$ cat src/rtl/fht_but_pipe.sv
// Three-stage radix-2 Hartley butterfly with valid/ready flow control, coefficient
// rounding, optional /2 output scaling, saturation and a sticky overflow status.
module fht_but_pipe #(
    parameter int D_BIT   = 17,
    parameter int W_BIT   = 12,
    parameter int W_HALF  = 512,
    parameter int CNT_BIT = 16
) (
    input  logic                    iCLK,
    input  logic                    iRESET,
    input  logic                    iVALID,
    output logic                    oREADY,
    input  logic signed [D_BIT-1:0] iX_0,
    input  logic signed [D_BIT-1:0] iX_1,
    input  logic signed [D_BIT-1:0] iX_2,
    input  logic signed [W_BIT-1:0] iSIN,
    input  logic signed [W_BIT-1:0] iCOS,
    input  logic                    iSCALE,
    output logic                    oVALID,
    input  logic                    iREADY,
    output logic signed [D_BIT-1:0] oY_0,
    output logic signed [D_BIT-1:0] oY_1,
    output logic                    oOVF,
    output logic [CNT_BIT-1:0]      oOVF_CNT,
    input  logic                    iCLR_OVF
);

    localparam int P_W = D_BIT + W_BIT;
    localparam int A_W = P_W + 1;
    localparam int T_W = D_BIT + 3;
    localparam int S_W = D_BIT + 4;
    localparam logic signed [A_W-1:0] RND     = A_W'(W_HALF);
    localparam logic signed [S_W-1:0] SAT_MAX = S_W'((2 ** (D_BIT - 1)) - 1);
    localparam logic signed [S_W-1:0] SAT_MIN = S_W'(-(2 ** (D_BIT - 1)));

    function automatic logic signed [T_W-1:0] f_round(input logic signed [P_W-1:0] a,
                                                      input logic signed [P_W-1:0] b);
        logic signed [A_W-1:0] sum;
        sum = A_W'(a) + A_W'(b) + RND;
        return T_W'(sum >>> (W_BIT - 2));
    endfunction

    function automatic logic signed [S_W-1:0] f_scale(input logic signed [S_W-1:0] s,
                                                      input logic sc);
        return sc ? ((s + S_W'(1)) >>> 1) : s;
    endfunction

    function automatic logic f_ovf(input logic signed [S_W-1:0] s);
        return (s > SAT_MAX) || (s < SAT_MIN);
    endfunction

    function automatic logic signed [D_BIT-1:0] f_sat(input logic signed [S_W-1:0] s);
        if (s > SAT_MAX) return D_BIT'(SAT_MAX);
        if (s < SAT_MIN) return D_BIT'(SAT_MIN);
        return D_BIT'(s);
    endfunction

    logic                    w_adv;
    logic                    w_load;
    logic                    w_ovf_evt;
    logic signed [P_W-1:0]   w_pc;
    logic signed [P_W-1:0]   w_ps;
    logic signed [S_W-1:0]   w_s0_p1;
    logic signed [S_W-1:0]   w_s1_p1;

    logic                    r_vld_p0;
    logic                    r_vld_p1;
    logic signed [P_W-1:0]   r_pc_p0;
    logic signed [P_W-1:0]   r_ps_p0;
    logic signed [D_BIT-1:0] r_x0_p0;
    logic                    r_scl_p0;
    logic signed [T_W-1:0]   r_t_p1;
    logic signed [D_BIT-1:0] r_x0_p1;
    logic                    r_scl_p1;

    assign w_adv  = ~oVALID | iREADY;
    assign oREADY = w_adv;
    assign w_load = w_adv & r_vld_p1;

    assign w_pc = P_W'(iX_1) * P_W'(iCOS);
    assign w_ps = P_W'(iX_2) * P_W'(iSIN);

    always_ff @(posedge iCLK) begin
        if (!iRESET) begin
            r_vld_p0 <= 1'b0;
            r_vld_p1 <= 1'b0;
            oVALID   <= 1'b0;
        end else if (w_adv) begin
            r_vld_p0 <= iVALID;
            r_vld_p1 <= r_vld_p0;
            oVALID   <= r_vld_p1;
        end
    end

    // Stage 1: products, x0 and scale flag
    always_ff @(posedge iCLK) begin
        if (w_adv && iVALID) begin
            r_pc_p0  <= w_pc;
            r_ps_p0  <= w_ps;
            r_x0_p0  <= iX_0;
            r_scl_p0 <= iSCALE;
        end
    end

    // Stage 2: rounded rotation term t
    always_ff @(posedge iCLK) begin
        if (w_adv && r_vld_p0) begin
            r_t_p1   <= f_round(r_pc_p0, r_ps_p0);
            r_x0_p1  <= r_x0_p0;
            r_scl_p1 <= r_scl_p0;
        end
    end

    // Stage 3: sum/difference, optional halving, saturation into the output register
    assign w_s0_p1   = f_scale(S_W'(r_x0_p1) + S_W'(r_t_p1), r_scl_p1);
    assign w_s1_p1   = f_scale(S_W'(r_x0_p1) - S_W'(r_t_p1), r_scl_p1);
    assign w_ovf_evt = w_load & (f_ovf(w_s0_p1) | f_ovf(w_s1_p1));

    always_ff @(posedge iCLK) begin
        if (!iRESET) begin
            oY_0 <= '0;
            oY_1 <= '0;
        end else if (w_load) begin
            oY_0 <= f_sat(w_s0_p1);
            oY_1 <= f_sat(w_s1_p1);
        end
    end

    // A clear coinciding with an overflowing load keeps that one event.
    always_ff @(posedge iCLK) begin
        if (!iRESET) begin
            oOVF     <= 1'b0;
            oOVF_CNT <= '0;
        end else if (iCLR_OVF) begin
            oOVF     <= w_ovf_evt;
            oOVF_CNT <= CNT_BIT'(w_ovf_evt);
        end else if (w_ovf_evt) begin
            oOVF <= 1'b1;
            if (oOVF_CNT != '1) oOVF_CNT <= oOVF_CNT + CNT_BIT'(1);
        end
    end

endmodule
$ cat config.mk
export PLATFORM = ihp-sg13g2
export DESIGN_NAME = fht_but_pipe
export DESIGN_NICKNAME = d
export VERILOG_FILES = /design/src/rtl/fht_but_pipe.sv
export SDC_FILE = /design/constraint.sdc
export NUM_CORES = 1
export LEC_CHECK = 0
export BUFFER_PORTS_ARGS = -buffer_cell sg13g2_buf_2
export CORE_MARGIN = 22
export CORE_UTILIZATION = 55
export CTS_CLUSTER_DIAMETER = 40
export DETAILED_ROUTE_END_ITERATION = 10
export PLACE_DENSITY = 0.72
export SETUP_SLACK_MARGIN = 0.05
export SYNTH_ARGS = -nofsm -noshare
export SYNTH_HDL_FRONTEND = slang
export SYNTH_SLANG_ARGS = --single-unit
$ cat constraint.sdc
create_clock -name iCLK -period 7.1 [get_ports iCLK]
set_input_delay 1.42 -clock iCLK [delete_from_list [all_inputs] [get_ports iCLK]]
set_output_delay 1.42 -clock iCLK [all_outputs]
set_load 0.005 [all_outputs]
==> results of run 1 <==
## final cells by class
class | instances | area, um2 | share of cell area
repair buffers | 375 | 2960 | 0.0530
clock buffers | 49 | 2220 | 0.0398
flip-flops and latches | 168 | 8230 | 0.147
inverters | 136 | 742 | 0.0133
tie cells | 168 | 1220 | 0.0218
clock inverters | 8 | 43.5 | 0.000779
multi-input cells | 3984 | 40500 | 0.724
## logic make-up (layout without fill, tap and decap cells)
group / count (synthesis) / after routing / share of synthesized area
buffers and inverters: 608 / 568 / 0.0990
AO/OA/AOI/OAI: 1042 / 1042 / 0.188
flip-flops: 168 / 168 / 0.152
XOR/XNOR: 889 / 889 / 0.239
multiplexers: 58 / 58 / 0.0195
AND/OR/NAND/NOR: 1995 / 1995 / 0.303
other: 1 / 168 / 0.000134
## state kept, by name (all words and copies together) (netlist names)
signal	flops
r_pc_p0	29
r_x0_p0	17
r_t_p1	20
oY_1	17
r_ps_p0	29
r_x0_p1	17
oOVF	1
oOVF_CNT	16
r_scl_p1	1
r_vld_p1	1
oY_0	17
r_scl_p0	1
oVALID	1
r_vld_p0	1
## per-stage QoR
step	utilization	power, W
3_5_place_dp	0.552	0.00791
2_1_floorplan	-	0.00697
6_report	0.575	0.00927
4_1_cts	0.575	0.00931
5_1_grt	0.575	0.0101
3_3_place_gp	0.552	0.00780
## per-layer routing
metal	vias up	track usage	share of wire
Metal5	-	0	0.0000098
Metal4	2	0.000298	0.030
Metal2	12677	0.236	0.50
Metal3	461	0.176	0.47
Metal1	15643	-	-
## synth_stat cells, drive strengths merged
master	number	area, um2
inv	136	742
dfrbpq	168	8230
and4	10	145
nor2b	101	916
nand3b	14	178
xor2	205	2980
tiehi	1	7.26
and3	20	254
and2	162	1470
a221oi	45	653
a21o	67	855
buf	472	4610
nor4	7	76.2
nor3	68	631
nand2b	134	1220
xnor2	684	9930
or4	3	43.5
o21ai	506	4590
or3	17	216
a22oi	104	1130
mux2	58	1050
nand3	80	726
a21oi	320	2940
nand4	52	566
or2	149	1350
nor2	411	2980
nand2	767	5590
## power by group through the flow
stage	registers [W]	logic [W]	clock network, W
floorplan	0.00173	0.00523	0
global placement	0.00190	0.00589	0
detailed placement	0.00191	0.00600	0
CTS	0.00190	0.00602	0.00139
global route	0.00193	0.00673	0.00143
finish	0.00190	0.00600	0.00137
## worst paths after layout
path         slack, ps                   from                  endpoint  depth (start not counted)
max                970                iX_2[2]     r_ps_p0[28]$_DFFE_PP_                         33
min                280  r_ps_p0[18]$_DFFE_PP_     r_ps_p0[18]$_DFFE_PP_                          2
max reg2reg       2150    r_t_p1[0]$_DFFE_PP_  oOVF_CNT[7]$_SDFFE_PP0P_                         33
min reg2reg        280  r_ps_p0[18]$_DFFE_PP_     r_ps_p0[18]$_DFFE_PP_                          2
## worst min-delay path, cell delays in order, from the launching register on
cell and delay [ps]:
dfrbpq_1 170, nand2_1 40, o21ai_1 40
==> impl_metrics.toml, run 1 <==
[outcome]
status = "complete, but fails checks"
violations = "max-fanout violations"

[placed_design]
globalplace.congestion = 0.502
place_inst = 4831
dp_hpwl_um = 85400
place_area_mm2 = 0.0536
port_buffers = 133
place_ws_ps = 764

[synth]
synth-seq-cells = 168
syn_inst = 4761
ys_types = 36
ys_warn_count = 1
yosysSeqAreaShare = 0.152
syn-cell-area_mm2 = 0.0541
syn_area_per_cell_um2 = 11.4

[clocking]
h-tree-depth = 5
numCtsBuffers = 49
clock_sinks = 168
path_clk_slew_ps = 20
cts_hold_buf = 0
cts_buffer_depth = 3
cts_root_buf = "buf_16"
cts_setup_buffers = 0
cts_tree = "done"
ctsResizeCount = 0
clock_latency_ps = 300

[finish]
nFillCells = 5743
final_cells = 4888
nets = 4963
diodes = 0
finalInstanceArea_mm2 = 0.0559
final_common_cell = "nand2_1"
syn_to_final_growth_pct = 3.39
layout_common_cells = "nand2_1 (761), xnor2_1 (684), o21ai_1 (506)"
drive_above_1_share = 0.0407

[critical_path]
slowest_delay_ps = 250
crit_required_ps = 7260
cp_top_family = "compound AO/OA/AOI/OAI gates"
slowest_stage = "o21ai_1"
cp-start-kind = "primary input"
critPathArrivalTime_ps = 6290
cp-end-kind = "flop"
path_class = "in2reg"
crit_buf_inv = 3
crit_top_cell = "o21ai_1"
path_max_fanout = 8

[timing]
drv_fanout = 1
rsz0062_at_grt = "false"
hold_viol_final = 0
fmax_mhz = 163
final_max_slew_viol_count = 0
whs_ps = 279
tightest_slew_ps = 450
setup_violations = 0
relSlewSlack = 0.820
fin_crit_ps = 6130
setup_slack_ps = 970
finalCritPeriodShare = 0.863
tns_ps = 0
finalClockSkew_ps = 16.0

[global_route]
gr-total-overflow = 0
first_global_vias = 27757
grt_max_degree = 17
grt_use_total = 0.102
grt_pass1_wl_um = 163000
antenna_found_initial = 0

[routing]
drt_iter0_drc = 1193
wl_metal2_um = 51300
drt_wl_total_um = 102000
ant_nets = 0
drcViolationCount = 0
wl_metal3_um = 48100
drt-pass1-iter-count = 5
post_drt_wl_per_cell_um = 21.0
metal4_length_um = 3050
dr_total_vias = 28783
routed_via_density = 5.89

[die]
ios = 134
die_h_um = 358
rows = 82
tap_cells = 0
initial_core_util = 0.557
dieArea_mm2 = 0.128
die_x_um = 358
fp.coreArea_mm2 = 0.0972

[pwr]
comb_power_share = 0.647
power_switching_w = 0.00404
leakagePower_nw = 2810
switching_share = 0.436
peakVddDrop_mv = 13.1
p_int_w = 0.00523
pwr_density_cell_mw_per_mm2 = 166
p_seq_frac = 0.205
clock_power_share = 0.148

[hold_path]
hp-class = "reg2reg"

[job]
maxCapViolCount = 0
Note: power is estimated with default switching activity, not from simulation.
==> inputs of run 2 (changes only) <==
- BUFFER_PORTS_ARGS: -buffer_cell sg13g2_buf_2 -> unset
- DONT_BUFFER_PORTS: unset -> 1
- PLACE_DENSITY: 0.72 -> 0.7
==> run 2 against run 1 <==
  * The flow still finishes with violations (max-fanout violations)
  * Routed wire length is 0.94% higher
  * Die area unchanged
  * Sequential share of layout area rose by 0.63 points
  * First-iteration DRC count grew 13%
  * Cell area down 4.1%
  * Critical path type unchanged
==> impl_metrics.toml, run 2 (synthesized netlist as in run 1, its figures left out) <==
[outcome]
status = "complete, but fails checks"
violations = "max-fanout violations"

[clocking]
ctsResizeCount = 0
numCtsBuffers = 49
clock_latency_ps = 300
cts_setup_buffers = 0
clock_sinks = 168
cts_hold_buf = 0
cts_root_buf = "buf_16"
cts_buffer_depth = 3
cts_tree = "done"
path_clk_slew_ps = 20
h-tree-depth = 5

[finish]
regArea_mm2 = 0.00823
largest_registers = "r_pc_p0: 29 flops, r_ps_p0: 29 flops, r_t_p1: 20 flops"
final_common_cell = "nand2_1"
nets = 4680
drive_above_1_share = 0.0143
layout_common_cells = "nand2_1 (761), xnor2_1 (684), o21ai_1 (506)"
finalInstanceArea_mm2 = 0.0536
multi_input_area_mm2 = 0.0405
syn_to_final_growth_pct = -0.856
nFillCells = 5836
diodes = 0
final_cells = 4605

[routing]
routed_via_density = 6.08
ant_nets = 0
wl_metal3_um = 50200
drcViolationCount = 0
wl_metal2_um = 50500
dr_total_vias = 27985
drt-pass1-iter-count = 5
drt_iter0_drc = 1353
post_drt_wl_per_cell_um = 22.5
metal4_length_um = 2750
drt_wl_total_um = 103000

[critical_path]
cp-start-kind = "primary input"
slowest_delay_ps = 230
crit_top_cell = "o21ai_1"
path_max_fanout = 27
critPathArrivalTime_ps = 5860
crit_required_ps = 7260
crit_buf_inv = 1
slowest_stage = "or4_1"
cp-end-kind = "flop"
path_class = "in2reg"
cp_top_family = "compound AO/OA/AOI/OAI gates"

[pwr]
peakVddDrop_mv = 4.90
pwr_density_cell_mw_per_mm2 = 172
fin_total_pwr_w = 0.00920
leakagePower_nw = 2930

[timing]
setup_violations = 0
final_max_slew_viol_count = 0
tightest_slew_ps = 476
fmax_mhz = 176
rsz0062_at_grt = "false"
fin_crit_ps = 5690
finalCritPeriodShare = 0.802
tns_ps = 0
relSlewSlack = 0.810
finalClockSkew_ps = 11.0
hold_viol_final = 0
drv_fanout = 1

[global_route]
first_global_vias = 27235
grt_pass1_wl_um = 165000
antenna_found_initial = 0
grt_use_total = 0.104
metal4_usage = 0.000464
gr-total-overflow = 0
use_metal3 = 0.184
grt_max_degree = 43
grt_use_metal2 = 0.235
grt-busiest-layer = "Metal2"

[job]
maxCapViolCount = 0

[placed_design]
port_buffers = 0
place_area_mm2 = 0.0513
place_inst = 4548
globalplace.congestion = 0.502
dp_hpwl_um = 82900

[die]
ios = 134
tap_cells = 0
dieArea_mm2 = 0.128
die_h_um = 358
die_x_um = 358
initial_core_util = 0.557
rows = 82
fp.coreArea_mm2 = 0.0972

[hold_path]
hp-class = "reg2reg"
## run 2: layer usage
| metal | part of all wire | vias to the layer above |
|---|---|---|
| Metal4 | 0.027 | 0 |
| Metal5 | 0 | - |
| Metal3 | 0.49 | 436 |
| Metal1 | - | 15072 |
| Metal2 | 0.49 | 12477 |
## run 2: area by class of cell
cell class	count	area share
repair buffers	92	0.0125
tie cells	168	0.0227
clock buffers	49	0.0415
clock inverters	8	0.000812
multi-input cells	3984	0.755
inverters	136	0.0138
flip-flops and latches	168	0.154
## run 2: final timing paths
check                        from                        to  cells after the start  slack [ps]
max                       iX_2[2]     r_ps_p0[28]$_DFFE_PP_                     31        1410
min          r_t_p1[15]$_DFFE_PP_      r_t_p1[15]$_DFFE_PP_                      2         280
max reg2reg   r_t_p1[0]$_DFFE_PP_  oOVF_CNT[7]$_SDFFE_PP0P_                     34        2090
min reg2reg  r_t_p1[15]$_DFFE_PP_      r_t_p1[15]$_DFFE_PP_                      2         280
## run 2: power by group
group          switching [W]  total [W]  internal, W
sequential          0.000219    0.00191      0.00169
combinational        0.00341    0.00592      0.00251
clock               0.000367    0.00137      0.00100
## run 2: per-stage QoR
| stage | setup WS [ps] | hold slack, ps | utilization |
|---|---|---|---|
| after global placement | 1240 | 271 | 0.528 |
| after floorplan | 1750 | 262 | - |
| after global routing | 967 | 293 | 0.552 |
| after detailed placement | 1170 | 277 | 0.528 |
| final | 1410 | 278 | 0.552 |
| after CTS | 1490 | 284 | 0.552 |
## run 2: worst register-to-register path: cells and delay by family, from the launching register on
kind / cells / stage delay, ps
AO/OA/AOI/OAI: 16 / 2440
buffers and inverters: 4 / 630
XOR/XNOR: 2 / 260
AND/OR/NAND/NOR: 12 / 1380
flip-flops: 1 / 180
==> inputs of run 3 (changes only) <==
- ABC_AREA: unset -> 1
- clock period: 7.1 -> 5.6 ns (I/O delays scaled with it)
==> run 3 against run 2 <==
  * The run still ends with max-fanout violations unresolved
  * Critical path depth is 2 higher
  * Cell area is 6.5% lower
  * Sequential share of layout area is 1.1 points higher
  * Synthesized cell count is 6.4% lower
  * Clock skew is 3.8 ps lower
  * Clock-buffer cell count stayed put
  * Sequential power is 23% higher
  * Routed wire length is 18% lower
  * Largest cell class unchanged
  * Highest routed layer is now Metal5
==> impl_metrics.toml, run 3 <==
[outcome]
status = "complete, but fails checks"
violations = "max-fanout violations"

[die]
dieArea_mm2 = 0.116
rows = 78
die_x_um = 340
tap_cells = 0
ios = 134
initial_core_util = 0.553
fp.coreArea_mm2 = 0.0872
die_h_um = 340

[clocking]
cts_setup_buffers = 0
cts_hold_buf = 0
ctsResizeCount = 0
cts_root_buf = "buf_16"
cts_tree = "done"
clock_sinks = 168
numCtsBuffers = 49
cts_buffer_depth = 3
path_clk_slew_ps = 20
clock_latency_ps = 290
h-tree-depth = 5

[critical_path]
rr_worst_depth = 33
cp-start-kind = "flop"
path_class = "reg2reg"
crit_buf_inv = 2
cp_top_family = "simple AND/OR/NAND/NOR gates"
critPathArrivalTime_ps = 4340
cp-end-kind = "flop"
slowest_delay_ps = 240
crit_required_ps = 5750
crit_top_cell = "nand2_1"
slowest_stage = "xnor2_1"
path_max_fanout = 8
cp.depth = 33

[hold_path]
hp-class = "reg2reg"
hold_path_depth = 2

[synth]
synth_area_leader_cell = "dfrbpq_1"
synth_area_leaders = "dfrbpq_1 (17%), xnor2_1 (15%), nand2_1 (15%)"
yosys.area.top_type_share = 0.171
yosysSeqAreaShare = 0.171
syn_area_per_cell_um2 = 10.8
ys_types = 34
syn_inst = 4458
syn-cell-area_mm2 = 0.0483
synthTopCellsByCount = "nand2_1 (1013), xnor2_1 (507), inv_1 (473)"
yosysMostFrequentCell = "nand2_1"
synth_ff_type = "dfrbpq_1"
synth-seq-cells = 168
ys_warn_count = 1

[timing]
setup_slack_ps = 1410
final_max_slew_viol_count = 0
fmax_mhz = 239
drv_fanout = 1
finalClockSkew_ps = 7.14
relSlewSlack = 0.857
finalCritPeriodShare = 0.748
rsz0062_at_grt = "false"
fin_crit_ps = 4190
tns_ps = 0
hold_viol_final = 0
setup_violations = 0
tightest_slew_ps = 359

[routing]
post_drt_wl_per_cell_um = 18.7
dr_total_vias = 24747
routed_via_density = 5.46
drcViolationCount = 0
drt-pass1-iter-count = 5
drt_wl_total_um = 85000
ant_nets = 0
drt_iter0_drc = 929

[placed_design]
globalplace.congestion = 0.514
port_buffers = 0
dp_hpwl_um = 71100
place_ws_ps = 1260

[global_route]
grt_pass1_wl_um = 139000
grt_use_total = 0.0949
gr-total-overflow = 0
first_global_vias = 24510
antenna_found_initial = 0
grt_max_degree = 20

[finish]
final_util = 0.575
final_common_cell = "nand2_1"
syn_to_final_growth_pct = 3.94
nets = 4610
diodes = 0
largest_registers = "r_pc_p0: 29 flops, r_ps_p0: 29 flops, r_t_p1: 20 flops"
layout_common_cells = "nand2_1 (1013), xnor2_1 (507), inv_1 (481)"
drive_above_1_share = 0.0218

[pwr]
pwr_density_cell_mw_per_mm2 = 241
fin_total_pwr_w = 0.0121
peakVddDrop_mv = 9.57
leakagePower_nw = 2490

[job]
maxCapViolCount = 0
run 3: changes by cell type after synthesis, moves of 71 or more:
cell	previous run	this run
o21ai_1	506	167
inv_1	135	473
nand2_1	761	1013
buf_1	327	143
xnor2_1	684	507
xor2_1	205	345
or2_1	149	26
nand3_1	80	183
a22oi_1	104	33
run 3: final timing paths:
check	from	endpoint	slack, ps
setup / recovery	r_t_p1[1]$_DFFE_PP_	oOVF_CNT[10]$_SDFFE_PP0P_	1410
hold / removal	r_x0_p0[1]$_DFFE_PP_	r_x0_p0[1]$_DFFE_PP_	290
setup reg to reg	r_t_p1[1]$_DFFE_PP_	oOVF_CNT[10]$_SDFFE_PP0P_	1410
hold reg to reg	r_x0_p0[1]$_DFFE_PP_	r_x0_p0[1]$_DFFE_PP_	290
run 3: report_power, final:
group	internal, W	switching, W	total (W)
registers	0.00215	0.000200	0.00235
logic	0.00348	0.00450	0.00799
clock network	0.00127	0.000470	0.00174
total	0.00690	0.00517	0.0121
run 3: routing by layer:
| layer | GRT usage | wire, um |
|---|---|---|
| Metal5 | 0 | 10 |
| Metal4 | 0 | 1510 |
| Metal3 | 0.166 | 39500 |
| Metal2 | 0.219 | 44000 |
run 3: stage by stage:
stage,cell area [um2],std cells,hold slack (ps)
4_1_cts,50200,4535,298
3_3_place_gp,47900,4478,276
5_1_grt,50200,4535,317
2_1_floorplan,49500,4625,271
6_report,50200,4535,294
3_5_place_dp,47900,4478,291
run 3: cell families after synthesis:
logic type / Yosys count / synth area share
simple gates: 2052 / 0.336
buf+inv: 700 / 0.0983
compound gates: 685 / 0.138
flops: 168 / 0.171
other cells: 1 / 0.000150
xor+xnor: 852 / 0.256
run 3: area by class of cell:
cell class / count / area, um2
clock buffer: 49 / 2220
clock inverter: 8 / 43.5
fill: 5249 / 37000
inverter: 479 / 2630
multi-input combinational: 3589 / 35300
sequential: 168 / 8230
tie: 168 / 1220
timing repair buffer: 74 / 537
run 3: tightest hold or removal path, cell delays in order (launching register included):
cell and delay [ps]:
dfrbpq_1 160, inv_1 40, a21oi_1 50
